### config.mk
export PLATFORM = ihp-sg13g2
export DESIGN_NAME = perf_report_packetizer_flat
export DESIGN_NICKNAME = d
export VERILOG_FILES = /design/src/rtl/perf_report_packetizer_if.sv /design/src/rtl/perf_report_packetizer.sv /design/src/flat_wrapper.sv
export SDC_FILE = /design/constraint.sdc
export NUM_CORES = 1
export LEC_CHECK = 0
export BUFFER_PORTS_ARGS = -buffer_cell sg13g2_buf_2
export CORE_ASPECT_RATIO = 0.7
export CORE_MARGIN = 24
export CORE_UTILIZATION = 45
export CTS_BUF_LIST = sg13g2_buf_16
export DETAILED_ROUTE_END_ITERATION = 6
export PLACE_DENSITY = 0.77
export SLEW_MARGIN = 20
export SYNTH_ARGS = -nofsm -noshare
export SYNTH_HDL_FRONTEND = slang
export SYNTH_SLANG_ARGS = --single-unit
### constraint.sdc
create_clock -name clk -period 1.23 [get_ports clk]
set_input_delay 0.1845 -clock clk [delete_from_list [all_inputs] [get_ports clk]]
set_output_delay 0.1845 -clock clk [all_outputs]
set_load 0.005 [all_outputs]
### src/rtl/perf_report_packetizer_if.sv
// Report word stream from the perf packetizer toward the NoC injection port
// or a debug sink: valid/ready handshake with an end-of-packet marker.
interface perf_report_packetizer_if;
    logic        rpt_valid;
    logic [31:0] rpt_data;
    logic        rpt_last;
    logic        rpt_ready;

    modport master (
        output rpt_valid,
        output rpt_data,
        output rpt_last,
        input  rpt_ready
    );

    modport slave (
        input  rpt_valid,
        input  rpt_data,
        input  rpt_last,
        output rpt_ready
    );
endinterface

### src/rtl/perf_report_packetizer.sv
// Runs fixed-length perf-monitor measurement windows and streams a snapshot
// of the monitor's metrics as one multi-word report packet per window.
module perf_report_packetizer #(
    parameter int         NUM_CORES = 4,
    parameter logic [7:0] MAGIC     = 8'hA5
) (
    input  logic                     clk,
    input  logic                     reset_n,
    input  logic                     cfg_enable,
    input  logic [31:0]              cfg_interval,
    output logic                     start_measurement,
    output logic                     stop_measurement,
    output logic                     reset_counters,
    input  logic [31:0]              total_instructions,
    input  logic [31:0]              instructions_per_core [NUM_CORES],
    input  logic [31:0]              l1i_hit_rate,
    input  logic [31:0]              l1d_hit_rate,
    input  logic [31:0]              l2_hit_rate,
    input  logic [31:0]              avg_memory_latency,
    input  logic [31:0]              noc_average_latency,
    input  logic [31:0]              coherence_traffic_percentage,
    perf_report_packetizer_if.master rpt,
    output logic                     busy,
    output logic [15:0]              report_seq
);
    localparam int W     = NUM_CORES + 9;
    localparam int IDX_W = $clog2(W);
    localparam logic [IDX_W-1:0] LAST_IDX = IDX_W'(W - 1);

    typedef enum logic [2:0] {
        S_IDLE,
        S_CLEAR,
        S_MEASURE,
        S_SNAPSHOT,
        S_SEND
    } state_t;

    typedef struct packed {
        logic [31:0]                 total;
        logic [NUM_CORES-1:0][31:0]  cores;
        logic [5:0][31:0]            rates;
    } snap_t;

    state_t           state_q, state_d;
    logic [31:0]      win_cnt_q, win_cnt_d;
    logic [31:0]      win_len_q, win_len_d;
    logic [IDX_W-1:0] idx_q, idx_d;
    logic [15:0]      seq_q, seq_d;
    snap_t            snap_q, snap_d;
    snap_t            snap_in;
    logic [31:0]      interval_eff;
    logic [W-1:0][31:0] words;

    assign interval_eff = (cfg_interval == 32'd0) ? 32'd1 : cfg_interval;

    always_comb begin
        snap_in       = '0;
        snap_in.total = total_instructions;
        for (int i = 0; i < NUM_CORES; i++) begin
            snap_in.cores[i] = instructions_per_core[i];
        end
        snap_in.rates[0] = l1i_hit_rate;
        snap_in.rates[1] = l1d_hit_rate;
        snap_in.rates[2] = l2_hit_rate;
        snap_in.rates[3] = avg_memory_latency;
        snap_in.rates[4] = noc_average_latency;
        snap_in.rates[5] = coherence_traffic_percentage;
    end

    // Packet layout: header, total, per-core counts, rates/latencies, win_len.
    always_comb begin
        words    = '0;
        words[0] = {MAGIC, 8'(W - 1), seq_q};
        words[1] = snap_q.total;
        for (int i = 0; i < NUM_CORES; i++) begin
            words[2 + i] = snap_q.cores[i];
        end
        for (int i = 0; i < 6; i++) begin
            words[NUM_CORES + 2 + i] = snap_q.rates[i];
        end
        words[W - 1] = win_len_q;
    end

    always_comb begin
        state_d   = state_q;
        win_cnt_d = win_cnt_q;
        win_len_d = win_len_q;
        idx_d     = idx_q;
        seq_d     = seq_q;
        snap_d    = snap_q;
        case (state_q)
            S_IDLE: begin
                if (cfg_enable) state_d = S_CLEAR;
            end
            S_CLEAR: begin
                win_cnt_d = interval_eff;
                win_len_d = interval_eff;
                state_d   = S_MEASURE;
            end
            S_MEASURE: begin
                win_cnt_d = win_cnt_q - 32'd1;
                if (win_cnt_q == 32'd1) state_d = S_SNAPSHOT;
            end
            S_SNAPSHOT: begin
                snap_d  = snap_in;
                idx_d   = '0;
                state_d = S_SEND;
            end
            S_SEND: begin
                if (rpt.rpt_ready) begin
                    if (idx_q == LAST_IDX) begin
                        idx_d   = '0;
                        seq_d   = seq_q + 16'd1;
                        state_d = cfg_enable ? S_CLEAR : S_IDLE;
                    end else begin
                        idx_d = idx_q + IDX_W'(1);
                    end
                end
            end
            default: state_d = S_IDLE;
        endcase
    end

    always_ff @(posedge clk or negedge reset_n) begin
        if (!reset_n) begin
            state_q   <= S_IDLE;
            win_cnt_q <= '0;
            win_len_q <= '0;
            idx_q     <= '0;
            seq_q     <= '0;
            snap_q    <= '0;
        end else begin
            state_q   <= state_d;
            win_cnt_q <= win_cnt_d;
            win_len_q <= win_len_d;
            idx_q     <= idx_d;
            seq_q     <= seq_d;
            snap_q    <= snap_d;
        end
    end

    // Outputs decode flops only; rpt_ready never reaches rpt_valid.
    assign reset_counters    = (state_q == S_CLEAR);
    assign start_measurement = (state_q == S_CLEAR);
    assign stop_measurement  = (state_q == S_MEASURE) && (win_cnt_q == 32'd1);
    assign rpt.rpt_valid     = (state_q == S_SEND);
    assign rpt.rpt_data      = (state_q == S_SEND) ? words[idx_q] : 32'd0;
    assign rpt.rpt_last      = (state_q == S_SEND) && (idx_q == LAST_IDX);
    assign busy              = (state_q != S_IDLE);
    assign report_seq        = seq_q;
endmodule

### src/flat_wrapper.sv
// flat-port wrapper written by rule: the top's interface ports become plain ports
module perf_report_packetizer_flat 
#(
    parameter int         NUM_CORES = 4,
    parameter logic [7:0] MAGIC     = 8'hA5
)
  (clk, reset_n, cfg_enable, cfg_interval, start_measurement, stop_measurement, reset_counters, total_instructions, instructions_per_core, l1i_hit_rate, l1d_hit_rate, l2_hit_rate, avg_memory_latency, noc_average_latency, coherence_traffic_percentage, busy, report_seq, rpt_rpt_valid, rpt_rpt_data, rpt_rpt_last, rpt_rpt_ready);
  perf_report_packetizer_if rpt_i ();
  input  logic clk;
  input  logic reset_n;
  input  logic cfg_enable;
  input  logic [31:0] cfg_interval;
  output logic start_measurement;
  output logic stop_measurement;
  output logic reset_counters;
  input  logic [31:0] total_instructions;
  input  logic [31:0] instructions_per_core[NUM_CORES];
  input  logic [31:0] l1i_hit_rate;
  input  logic [31:0] l1d_hit_rate;
  input  logic [31:0] l2_hit_rate;
  input  logic [31:0] avg_memory_latency;
  input  logic [31:0] noc_average_latency;
  input  logic [31:0] coherence_traffic_percentage;
  output logic busy;
  output logic [15:0] report_seq;
  output wire logic [$bits(rpt_i.rpt_valid)-1:0] rpt_rpt_valid;
  output wire logic [$bits(rpt_i.rpt_data)-1:0] rpt_rpt_data;
  output wire logic [$bits(rpt_i.rpt_last)-1:0] rpt_rpt_last;
  input wire logic [$bits(rpt_i.rpt_ready)-1:0] rpt_rpt_ready;
  assign rpt_rpt_valid = rpt_i.rpt_valid;
  assign rpt_rpt_data = rpt_i.rpt_data;
  assign rpt_rpt_last = rpt_i.rpt_last;
  assign rpt_i.rpt_ready = rpt_rpt_ready;
  perf_report_packetizer #(.NUM_CORES(NUM_CORES), .MAGIC(MAGIC)) u_core (.clk(clk), .reset_n(reset_n), .cfg_enable(cfg_enable), .cfg_interval(cfg_interval), .start_measurement(start_measurement), .stop_measurement(stop_measurement), .reset_counters(reset_counters), .total_instructions(total_instructions), .instructions_per_core(instructions_per_core), .l1i_hit_rate(l1i_hit_rate), .l1d_hit_rate(l1d_hit_rate), .l2_hit_rate(l2_hit_rate), .avg_memory_latency(avg_memory_latency), .noc_average_latency(noc_average_latency), .coherence_traffic_percentage(coherence_traffic_percentage), .rpt(rpt_i), .busy(busy), .report_seq(report_seq));
endmodule
# Word-level counts from Yosys, hierarchy flattened
# Index checks and enable logic that the tools add are counted.
[totals]
elab_cells = 54
reg_bits = 439
out_inout_bits = 54
input_bits = 388
[classes]
magnitude_cmp = 1
n_eq_ne = 10
n_addsub = 3
n_reduce_logical = 10
mux = 14
[ops]
columns = ["cell", "count"]
rows = [
  ["32-bit binary-select mux with 4-bit select", 1],
  ["32-bit two-way mux", 3],
  ["32-bit one-hot mux with 2 select lines", 1],
  ["32-bit by 1-bit equality test with 1-bit output (second input constant)", 1],
  ["32-bit logical NOT", 1],
  ["32-bit by 1-bit subtractor with 32-bit output (second input constant)", 1],
  ["16-bit by 1-bit adder with 16-bit output (second input constant)", 1],
  ["3-bit one-hot mux with 5 select lines", 1],
  ["3-bit two-way mux", 4],
  ["4-bit two-way mux", 2],
  ["4-bit one-hot mux with 2 select lines", 1],
  ["3-bit by 2-bit equality test with 1-bit output (second input constant)", 2],
  ["2-bit by 1-bit inequality test with 1-bit output (second input constant)", 3],
  ["4-bit by 5-bit < comparator with 1-bit output (second input constant)", 1],
  ["4-bit by 1-bit adder with 4-bit output (second input constant)", 1],
  ["4-bit equality test (second input constant)", 1],
  ["4-bit AND reduction", 1],
  ["2-bit nonzero test", 2],
  ["3-bit by 1-bit equality test with 1-bit output (second input constant)", 1],
  ["3-bit equality test (second input constant)", 1],
  ["3-bit logical NOT", 1],
  ["3-bit AND reduction", 1],
  ["3-bit nonzero test", 1],
  ["1-bit logical AND", 2],
  ["3 further kinds", 3],
]

# Longest topological paths before layout
# Gate-level depths: netlist of the first run.
[depth]
depth_word = 4
mapped_depth = 11
depth_no_buf = 8

# Least setup slack after synthesis of the first run
# OpenSTA, ideal clock, no wires.
[synth_timing]
kind = "reg-to-output"
start = "register u_core.idx_q[1]"
end = "output rpt_rpt_data[16]"
t_arrival_ns = 1.162
n_path_buf = 4
stages_incl_launch_ff = 8
required_time_ns = 1.046
setup_slack_ns = -0.117
path_cell_list = "dfrbpq_1 -> buf_2 -> buf_4 -> buf_4 -> buf_2 -> mux4_1 -> a221oi_1 -> nor3_1"
[synth_via]
elab_chain_len = 3
[synth_rtl]
columns = ["item", "line", "source"]
rows = [
  ["start, declared", "perf_report_packetizer.sv:47", "logic [IDX_W-1:0] idx_q, idx_d;"],
  ["start signal, assigned", "perf_report_packetizer.sv:136", "idx_q <= idx_d;"],
  ["32-bit binary-select mux with 4-bit select", "perf_report_packetizer.sv:147", "assign rpt.rpt_data = (state_q == S_SEND) ? words[idx_q] : 32'd0;"],
  ["32-bit two-way mux (not written as such)", "perf_report_packetizer.sv:147", ""],
  ["32-bit two-way mux", "perf_report_packetizer.sv:147", ""],
  ["end, declared", "flat_wrapper.sv:27", "output wire logic [$bits(rpt_i.rpt_data)-1:0] rpt_rpt_data;"],
]
# No other way between the ends. The select of a mux whose other input is x is not followed.

# Worst setup path in the final report of the first run
[layout_timing]
start = "register u_core.idx_q[0]"
end = "output rpt_rpt_data[28]"
# Same word-level chain as after synthesis.

==> results of run 1 <==
-- per-stage QoR --
stage	area (um^2)	util, %
5_1_grt	50040	60.89
6_report	50040	60.89
2_1_floorplan	37650	-
3_3_place_gp	44860	54.58
3_5_place_dp	44870	54.60
4_1_cts	48460	58.96
-- worst paths after layout --
kind / from / end / cells past startpoint
max: u_core.idx_q[0]$_DFFE_PN0P_ / rpt_rpt_data[28] / 8
min: instructions_per_core[127] / u_core.snap_q[223]$_DFFE_PN0P_ / 3
max reg2reg: u_core.idx_q[1]$_DFFE_PN0P_ / u_core.report_seq[8]$_DFFE_PN0P_ / 9
min reg2reg: u_core.win_len_q[27]$_DFFE_PN0P_ / u_core.win_len_q[27]$_DFFE_PN0P_ / 2
max in group asynchronous: reset_n / u_core.snap_q[216]$_DFFE_PN0P_ / 5
min in group asynchronous: reset_n / u_core.snap_q[227]$_DFFE_PN0P_ / 3
-- kinds of logic (layout without fill, tap and decap cells) --
group	count (synthesis)	after routing	synth area share, %
AOI/OAI and AO/OA	156	156	4.547
buffers and inverters	182	969	3.966
muxes	470	470	26.92
xor gates and xnor gates	17	17	0.6562
DFF	439	439	57.19
and+or+nand+nor	276	276	6.721
-- cells in the mapped netlist, drive strengths merged, types with 15 or more instances --
master,number,area share [%]
a21oi,27,0.65
a221oi,40,1.5
a22oi,29,0.84
and2,25,0.60
buf,144,3.4
dfrbpq,439,57
inv,38,0.56
mux2,390,19
mux4,80,8.1
nand2,54,1.1
nand3,31,0.75
nand4,15,0.43
nor2,50,0.97
nor3,47,1.2
nor4,20,0.72
o21ai,53,1.3
-- worst max-delay path: cells and delay by family (launching register included) --
family | cells | cell delay, ns
buf+inv | 5 | 0.58
mux | 1 | 0.15
simple gates | 1 | 0.09
compound gates | 1 | 0.17
flops | 1 | 0.22
-- registers in the layout (all words and copies together) (netlist names) --
register	flops
u_core.state_q	3
u_core.win_cnt_q	32
u_core.win_len_q	32
u_core.idx_q	4
u_core.report_seq	16
u_core.snap_q	352
-- layout make-up --
class / instances / share of cell area, %
sequential: 439 / 43.02
multi-input combinational: 919 / 29.97
timing repair buffer: 865 / 20.61
clock buffer: 65 / 5.892
inverter: 38 / 0.4931
clock inverter: 1 / 0.01088
-- routing by layer --
layer   track usage, %  up-vias
Metal4          0.2567        6
Metal2           28.39     7768
Metal5               0        -
Metal1               -     7702
Metal3           15.69      411
-- timing repair --
action / CTS / global route
setup endpoints to repair: 88 / 144
pin swaps: 34 / 70
setup buffers: 17 / 41
gates resized for setup: 88 / 153
-- power by group through the flow --
stage	sequential (uW)	combinational, uW	clock, uW
after CTS	31300	16200	11900
after global placement	31200	15300	0
after global routing	31900	18700	12400
after floorplan	30300	10600	0
final	31400	17500	11900
after detailed placement	31400	15700	0
==> results.yml, run 1 <==
yosys:
  seq_area_frac_synth_pct: 57.19
  synth_cells: 1540
  synth_seq_cells: 439
  synth_cell_type_count: 38
  avgSynthCellArea_um2: 24.42
  ys.flop_type: "dfrbpq_1"
  syn_nets: 1928
  synth_warnings: 1
  netlist_area_um2: 37610
timing:
  hold_ws_ns: 0.07002
  rsz0062_at_grt: "true"
  drv_slew: 0
  fin_worst_skew_ns: 0.004974
  min_period_ns: 1.687
  fin_tns_setup_ns: -14.95
  timing.final.crit_share_pct: 137.1
  max_freq_mhz: 592.9
  setup_viol: 64
  drv_fanout: 0
  finalHoldViolations: 0
  slew_headroom_pct: 87.71
  setup_slack_ns: -0.4565
  worst_slew_pin_slew_ns: 0.3081
global_route:
  track_usage_pct: 10.77
  grt_pass1_vias: 16910
  grt_pass1_wl_um: 139900
  antenna_found_initial: 0
  grt_overflow_total: 0
  grt_max_degree: 9
finish:
  final_common_cell: "buf_2"
  multiInputGateArea_um2: 15000
  drive_above_1_share_pct: 36.23
  final_cells: 2327
  num_antenna_cells: 0
  nFillCells: 3792
  seqCellArea_um2: 21530
  syn_to_final_growth_pct: 33.07
  final_cell_mix: "526 x buf_2, 426 x dfrbpq_1, 390 x mux2_1"
  finalNetCount: 2715
clock_tree:
  cts_htree_levels: 3
  tritoncts: "built"
  hold_buffers: 0
  cts_buffer_depth: 3
  insertion_delay_ns: 0.28
  cts.sinks: 439
  cts-buffers-inserted: 64
  clk_pin_slew_ns: 0.03
  root_buffer: "buf_16"
critical_path:
  cp-start-kind: "flip-flop"
  ff2ff_setup_slack_ns: -0.18
  crit_path_cell_trace: "buf_4 -> buf_8 -> buf_4 -> mux4_1 -> a221oi_1 -> nor3_2 -> buf_2 -> buf_2"
  critPathCaptureType: "primary output"
  worstPathRequired_ns: 1.05
  slowest_delay_ns: 0.22
  cp_max_fo: 8
  crit_arrival_ns: 1.50
  crit_type: "flip-flop to primary output"
  cp_slowest_cell: "dfrbpq_2"
place:
  dpl.cell_count: 2213
  dpl.hpwl_um: 79580
  pre_cts_ws_ns: -0.3137
  place.gp.congestion: 0.5709
  port_buffers: 441
flow_run:
  drv_cap: 0
outcome:
  outcome: "complete, but fails checks"
  violations: "negative setup slack"
detailed_routing:
  vias: 15890
  firstDrtPassIters: 4
  top_layer: "Metal5"
  wirelength_um: 98510
  via_per_inst: 6.827
  metal2_length_um: 56710
  first_iter_violations: 1129
  drc: 0
  metal3WireLength_um: 39110
  wl_metal4_um: 2659
  ant_nets: 0
  wl_per_cell_um: 42.33
pwr:
  switchingPower_uw: 13610
  p_clk_share_pct: 19.6
  power_uw: 60820
  irDropWorstVdd_uv: 19680
  p_sw_share_pct: 22.37
  pwr-share-comb_pct: 28.8
  p_leak_uw: 2.503
  p_int_uw: 47210
  power_density_nw_per_um2: 1215
  p_seq_share_pct: 51.6
die:
  row_count: 63
  die_w_um: 393.5
  design.core.area_um2: 82190
  start_util_pct: 45.76
  num_io_pins: 442
  die_y_um: 289.9
  die_area_um2: 114100
  tap-cell-count: 0
hold_path:
  hp-class: "primary input to flip-flop"
(Power assumes the default switching activity.)
==> run 2: changes to the inputs <==
--- a/config.mk
+++ b/config.mk
@@ -11,7 +11,7 @@
 export CORE_UTILIZATION = 45
 export CTS_BUF_LIST = sg13g2_buf_16
 export DETAILED_ROUTE_END_ITERATION = 6
-export PLACE_DENSITY = 0.77
+export PLACE_DENSITY = 0.74
 export SLEW_MARGIN = 20
 export SYNTH_ARGS = -nofsm -noshare
 export SYNTH_HDL_FRONTEND = slang
==> constraint.sdc (replaced) <==
create_clock -name clk -period 1.85 [get_ports clk]
set_input_delay 0.2775 -clock clk [delete_from_list [all_inputs] [get_ports clk]]
set_output_delay 0.2775 -clock clk [all_outputs]
set_load 0.005 [all_outputs]
==> run 2 against run 1 <==
The flow now finishes without violations. Sequential cell count is the same. Sequential power shrank 33%. Wire length shrank 3.4%. Global-route usage shrank 0.26 points. Largest power group unchanged. Sequential share of layout area grew 3.4 points. Combinational power shrank 44%. Clock power shrank 34%. First-iteration DRC count grew 2.7%. Register-to-register slack gained 0.47 ns.
==> results.yml, run 2 (same netlist as run 1, synthesis figures left out) <==
critical_path:
  cp_slowest_cell: "dfrbpq_2"
  crit_type: "flip-flop to primary output"
  worstPathRequired_ns: 1.57
  crit_arrival_ns: 1.49
  cp_max_fo: 7
  path_delay_family: "buffers and inverters"
  critPathCaptureType: "primary output"
  rr_worst_depth: 6
  crit_path_cell_trace: "buf_8 -> buf_16 -> buf_4 -> mux2_1 -> a22oi_1 -> o21ai_1 -> nor2_2 -> nor3_2 -> buf_2"
  worst-path-stages: 9
  timing.critical_path.buf_inv: 4
  slowest_delay_ns: 0.22
  cp-start-kind: "flip-flop"
clock_tree:
  cts_buffer_depth: 3
  insertion_delay_ns: 0.29
  hold_buffers: 0
  cts_htree_levels: 3
  cts.sinks: 439
  root_buffer: "buf_16"
  clk_pin_slew_ns: 0.03
  tritoncts: "built"
  cts-buffers-inserted: 64
finish:
  largest_reg_flops: 352
  drive_above_1_share_pct: 30.44
  reg.largest.list: "u_core.snap_q x352, u_core.win_cnt_q x32, u_core.win_len_q x32"
  final_area_um2: 46370
  final_cells: 2181
  finalNetCount: 2569
  syn_to_final_growth_pct: 23.31
  num_antenna_cells: 0
  final_common_cell: "buf_2"
  top_register: "u_core.snap_q"
  final_cell_mix: "485 x buf_2, 435 x dfrbpq_1, 388 x mux2_1"
detailed_routing:
  wirelength_um: 95150
  wl_per_cell_um: 43.62
  ant_nets: 0
  vias: 15060
  firstDrtPassIters: 5
  drc: 0
  first_iter_violations: 1160
  via_per_inst: 6.904
die:
  row_count: 63
  start_util_pct: 45.76
  num_io_pins: 442
  design.core.area_um2: 82190
  die_w_um: 393.5
  die_area_um2: 114100
  die_y_um: 289.9
  tap-cell-count: 0
global_route:
  grt_pass1_vias: 16290
  grt_pass1_wl_um: 135800
  track_usage_pct: 10.51
  grt_overflow_total: 0
  grt_max_degree: 9
  antenna_found_initial: 0
timing:
  drv_slew: 0
  min_period_ns: 1.769
  max_freq_mhz: 565.3
  hold_ws_ns: 0.1746
  setup_viol: 0
  timing.final.crit_share_pct: 95.62
  fin_tns_setup_ns: 0
  worst_slew_pin_slew_ns: 0.3341
  setup_slack_ns: 0.08103
  fin_worst_skew_ns: 0.01068
  drv_fanout: 0
  rsz0062_at_grt: "true"
  slew_headroom_pct: 86.68
  finalHoldViolations: 0
flow_run:
  drv_cap: 0
place:
  place.gp.congestion: 0.5699
  dpl_cell_area_um2: 42730
  dpl.hpwl_um: 78340
  port_buffers: 441
  pre_cts_ws_ns: 0.1334
  dpl.cell_count: 2104
pwr:
  irDropWorstVdd_uv: 21650
  power_density_nw_per_um2: 833.4
  p_leak_uw: 2.628
outcome:
  outcome: "completed"
hold_path:
  hp-class: "primary input to flip-flop"
  min_path_cells: 3
-- run 2: cell count changes in the layout (fill, tap and decap cells not counted), moves of 5 or more --
cell | before | now
buf_1 | 189 | 180
buf_16 | 104 | 68
buf_2 | 526 | 485
buf_4 | 24 | 18
buf_8 | 87 | 33
dfrbpq_1 | 426 | 435
dfrbpq_2 | 13 | 4
nor2_1 | 30 | 44
nor2_2 | 20 | 6
nor3_1 | 17 | 27
nor3_2 | 30 | 20
nor4_1 | 10 | 15
nor4_2 | 10 | 5
-- run 2: power breakdown --
group	switching (uW)	internal (uW)
Sequential	1800	19100
Clock	2750	5110
Combinational	4080	5800
-- run 2: cell type report --
| type | instances | area, um^2 |
|---|---|---|
| fill | 4061 | 35810 |
| sequential | 439 | 21510 |
| multi-input combinational | 919 | 14810 |
| timing repair buffer | 719 | 6882 |
| clock buffer | 65 | 2948 |
| inverter | 38 | 214.1 |
| clock inverter | 1 | 5.443 |
-- run 2: layer usage --
metal	global-route usage [%]	up-vias	wire length, um
Metal5	0	-	38
Metal4	0.1504	7	2417
Metal3	15.96	382	39450
Metal2	27.00	7271	53240
Metal1	-	7398	-
-- run 2: worst reg2reg max path: stages (launching register included) --
cell and delay, ns:
dfrbpq_1 0.21, nor4_2 0.28, nand3_1 0.21, buf_1 0.17, nor4_2 0.31, nand2b_2 0.10, a221oi_1 0.14
-- run 2: timing repair --
item                                    in CTS  in global routing
endpoints found under the setup margin      32                 32
pin swaps                                    7                 23
cloned                                       0                  0
endpoints found under the hold margin        0                  0
resized for setup                           45                 63
setup buffers                                2                  9
-- run 2: stage by stage --
| step | utilization, % | total power, uW |
|---|---|---|
| floorplan | - | 27110 |
| CTS | 55.85 | 38390 |
| finish | 56.43 | 38650 |
| global route | 56.43 | 40130 |
| global placement | 51.99 | 30090 |
| detailed placement | 51.99 | 30370 |
-- run 2: final timing paths --
check	end	slack [ns]	startpoint
setup / recovery	rpt_rpt_data[17]	0.08	u_core.idx_q[1]$_DFFE_PN0P_
hold / removal	u_core.snap_q[216]$_DFFE_PN0P_	0.17	instructions_per_core[120]
setup reg to reg	u_core.win_cnt_q[20]$_DFFE_PN0P_	0.29	u_core.win_cnt_q[10]$_DFFE_PN0P_
hold reg to reg	u_core.snap_q[211]$_DFFE_PN0P_	0.30	u_core.snap_q[211]$_DFFE_PN0P_
max in group asynchronous	u_core.snap_q[16]$_DFFE_PN0P_	0.97	reset_n
min in group asynchronous	u_core.snap_q[40]$_DFFE_PN0P_	0.40	reset_n
==> run 3: changes to the inputs <==
--- a/config.mk
+++ b/config.mk
@@ -5,13 +5,16 @@
 export SDC_FILE = /design/constraint.sdc
 export NUM_CORES = 1
 export LEC_CHECK = 0
+export ABC_AREA = 1
+export ABC_CLOCK_PERIOD_IN_PS = 1850
 export BUFFER_PORTS_ARGS = -buffer_cell sg13g2_buf_2
+export CAP_MARGIN = 30
 export CORE_ASPECT_RATIO = 0.7
 export CORE_MARGIN = 24
 export CORE_UTILIZATION = 45
 export CTS_BUF_LIST = sg13g2_buf_16
 export DETAILED_ROUTE_END_ITERATION = 6
-export PLACE_DENSITY = 0.74
+export PLACE_DENSITY = 0.75
 export SLEW_MARGIN = 20
 export SYNTH_ARGS = -nofsm -noshare
 export SYNTH_HDL_FRONTEND = slang
==> run 3 against run 2 <==
Setup slack worse by 0.032 ns. Final area fell by 0.18%. Maximum frequency shrank 1.8%. Sequential power about the same. Hold slack barely moved. Count of clock-buffer cells in the layout is the same. Clock skew down 0.0014 ns. Area after synthesis down 1.3%. Critical path depth rose by 1. Utilization is 1.2 points higher.
==> results.yml, run 3 <==
place:
  port_buffers: 441
  dpl.hpwl_um: 84310
  place.gp.congestion: 0.5558
detailed_routing:
  first_iter_violations: 1089
  drc: 0
  firstDrtPassIters: 5
  via_per_inst: 6.675
  wl_per_cell_um: 40.31
  wirelength_um: 102900
  ant_nets: 0
  vias: 17040
critical_path:
  rr_worst_depth: 11
  r2r-start: "u_core.win_cnt_q[0]$_DFFE_PN0P_"
  ff2ff_setup_slack_ns: 0.18
  worstPathRequired_ns: 1.57
  crit_arrival_ns: 1.52
  critPathCaptureType: "primary output"
  crit_type: "flip-flop to primary output"
  timing.rr.end: "u_core.win_cnt_q[31]$_DFFE_PN0P_"
  cp_max_fo: 8
  cp-start-kind: "flip-flop"
global_route:
  grt_overflow_total: 0
  grt_pass1_vias: 17960
  grt_pass1_wl_um: 147200
  track_usage_pct: 11.41
  antenna_found_initial: 0
  grt_max_degree: 9
finish:
  finalNetCount: 2941
  num_antenna_cells: 0
  top_register: "u_core.snap_q"
  final_common_cell: "buf_2"
  syn_to_final_growth_pct: 24.77
  drive_above_1_share_pct: 26.75
  largest_reg_flops: 352
  reg.largest.list: "u_core.snap_q x352, u_core.win_cnt_q x32, u_core.win_len_q x32"
  final_cell_mix: "495 x buf_2, 435 x dfrbpq_1, 344 x mux2_1"
die:
  start_util_pct: 46.19
  tap-cell-count: 0
  row_count: 62
  die_w_um: 391.2
  design.core.area_um2: 80320
  num_io_pins: 442
  die_area_um2: 112800
  die_y_um: 288.2
yosys:
  yosys.area.top_type: "dfrbpq_1"
  yosysMostFrequentCell: "dfrbpq_1"
  avgSynthCellArea_um2: 19.80
  netlist_area_um2: 37100
  synth_cell_type_count: 33
  synth.area.top_cells: "dfrbpq_1 58%, mux2_1 17%, nand2_1 4.8%"
  synth_seq_cells: 439
  seq_area_frac_synth_pct: 57.97
  syn_nets: 2262
  synth_warnings: 1
  synth_common_cells: "439 x dfrbpq_1, 344 x mux2_1, 244 x nand2_1"
  ys.flop_type: "dfrbpq_1"
  synth_cells: 1874
  synth_top_area_share_pct: 57.97
clock_tree:
  hold_buffers: 0
  cts_buffer_depth: 3
  cts_htree_levels: 3
  root_buffer: "buf_16"
  cts-buffers-inserted: 64
  tritoncts: "built"
  cts.sinks: 439
  insertion_delay_ns: 0.28
  clk_pin_slew_ns: 0.03
timing:
  fin_tns_setup_ns: 0
  max_freq_mhz: 555.3
  fin_worst_skew_ns: 0.009246
  drv_fanout: 0
  rsz0062_at_grt: "true"
  worst_slew_pin_slew_ns: 0.3164
  finalHoldViolations: 0
  slew_headroom_pct: 87.38
  min_period_ns: 1.801
  timing.final.crit_share_pct: 97.34
  hold_ws_ns: 0.1749
  drv_slew: 0
  setup_viol: 0
hold_path:
  hp-class: "primary input to flip-flop"
  min_from: "instructions_per_core[83]"
  holdPathEnd: "u_core.snap_q[243]$_DFFE_PN0P_"
  min_path_cells: 3
flow_run:
  drv_cap: 0
outcome:
  outcome: "completed"
pwr:
  p_leak_uw: 2.507
  power_density_nw_per_um2: 851.2
  irDropWorstVdd_uv: 12440
[run 3: what timing repair did]
| item | CTS | global route |
|---|---|---|
| endpoints found under the setup margin | 34 | 37 |
| resized for setup | 81 | 67 |
| setup buffers | 10 | 5 |
| pin swaps | 10 | 27 |
[run 3: worst max-delay path by stage]
stage,startpoint,end,slack (ns)
floorplan,u_core.idx_q[0]$_DFFE_PN0P_,rpt_rpt_data[6],0.53
global placement,u_core.idx_q[3]$_DFFE_PN0P_,rpt_rpt_data[17],-0.04
detailed placement,u_core.idx_q[3]$_DFFE_PN0P_,rpt_rpt_data[23],-0.04
CTS,u_core.idx_q[0]$_DFFE_PN0P_,rpt_rpt_data[8],-0.03
global route,u_core.idx_q[0]$_DFFE_PN0P_,rpt_rpt_data[8],-0.1
finish,u_core.idx_q[0]$_DFFE_PN0P_,rpt_rpt_data[7],0.05
[run 3: cells by family (layout without fill, tap and decap cells)]
kind of cell / count (synthesis) / count (layout) / synth area share, %
xor+xnor: 15 / 15 / 0.5869
compound gates: 321 / 321 / 8.725
buf+inv: 245 / 924 / 4.534
flops: 439 / 439 / 57.97
mux: 344 / 344 / 16.82
simple gates: 510 / 510 / 11.36
[run 3: per-stage QoR]
| stage | worst slack [ns] | instance area [um^2] | power, uW | utilization (%) | instances |
|---|---|---|---|---|---|
| floorplan | 0.5255 | 37100 | 26940 | - | 1874 |
| global placement | -0.03903 | 42470 | 30470 | 52.88 | 2475 |
| detailed placement | -0.04288 | 42470 | 30810 | 52.88 | 2475 |
| CTS | -0.03405 | 45880 | 39070 | 57.12 | 2551 |
| global route | -0.09589 | 46290 | 41010 | 57.63 | 2553 |
| finish | 0.04927 | 46290 | 39400 | 57.63 | 2553 |
[run 3: critical path, stage by stage, from the launching register on]
cell and delay [ns]:
dfrbpq_2 0.21, inv_4 0.04, nor2_2 0.06, buf_8 0.09, buf_4 0.17, buf_1 0.17, a22oi_1 0.11, a22oi_1 0.10
nor2_1 0.05, a21oi_1 0.11, buf_2 0.11
[run 3: where the power goes]
| part | switching (uW) | total, uW | internal (uW) |
|---|---|---|---|
| sequential | 1820 | 21100 | 19200 |
| combinational | 5200 | 10400 | 5230 |
| clock | 2800 | 7910 | 5110 |
| total | 9820 | 39400 | 29600 |
[run 3: final cells by class]
| cell class | count | area [um^2] |
|---|---|---|
| repair buffers | 749 | 7063 |
| clock buffers | 65 | 2948 |
| clock inverters | 1 | 5.443 |
| multi-input cells | 1190 | 14110 |
| flip-flops and latches | 439 | 21510 |
| fillers | 4030 | 34030 |
| inverters | 109 | 645.9 |
[run 3: per-layer routing]
| metal | track usage (%) | vias to the layer above | routed length [um] |
|---|---|---|---|
| Metal5 | 0 | - | 46 |
| Metal4 | 0.2950 | 6 | 4316 |
| Metal3 | 18.09 | 562 | 44530 |
| Metal2 | 28.26 | 8202 | 54020 |
| Metal1 | - | 8270 | - |
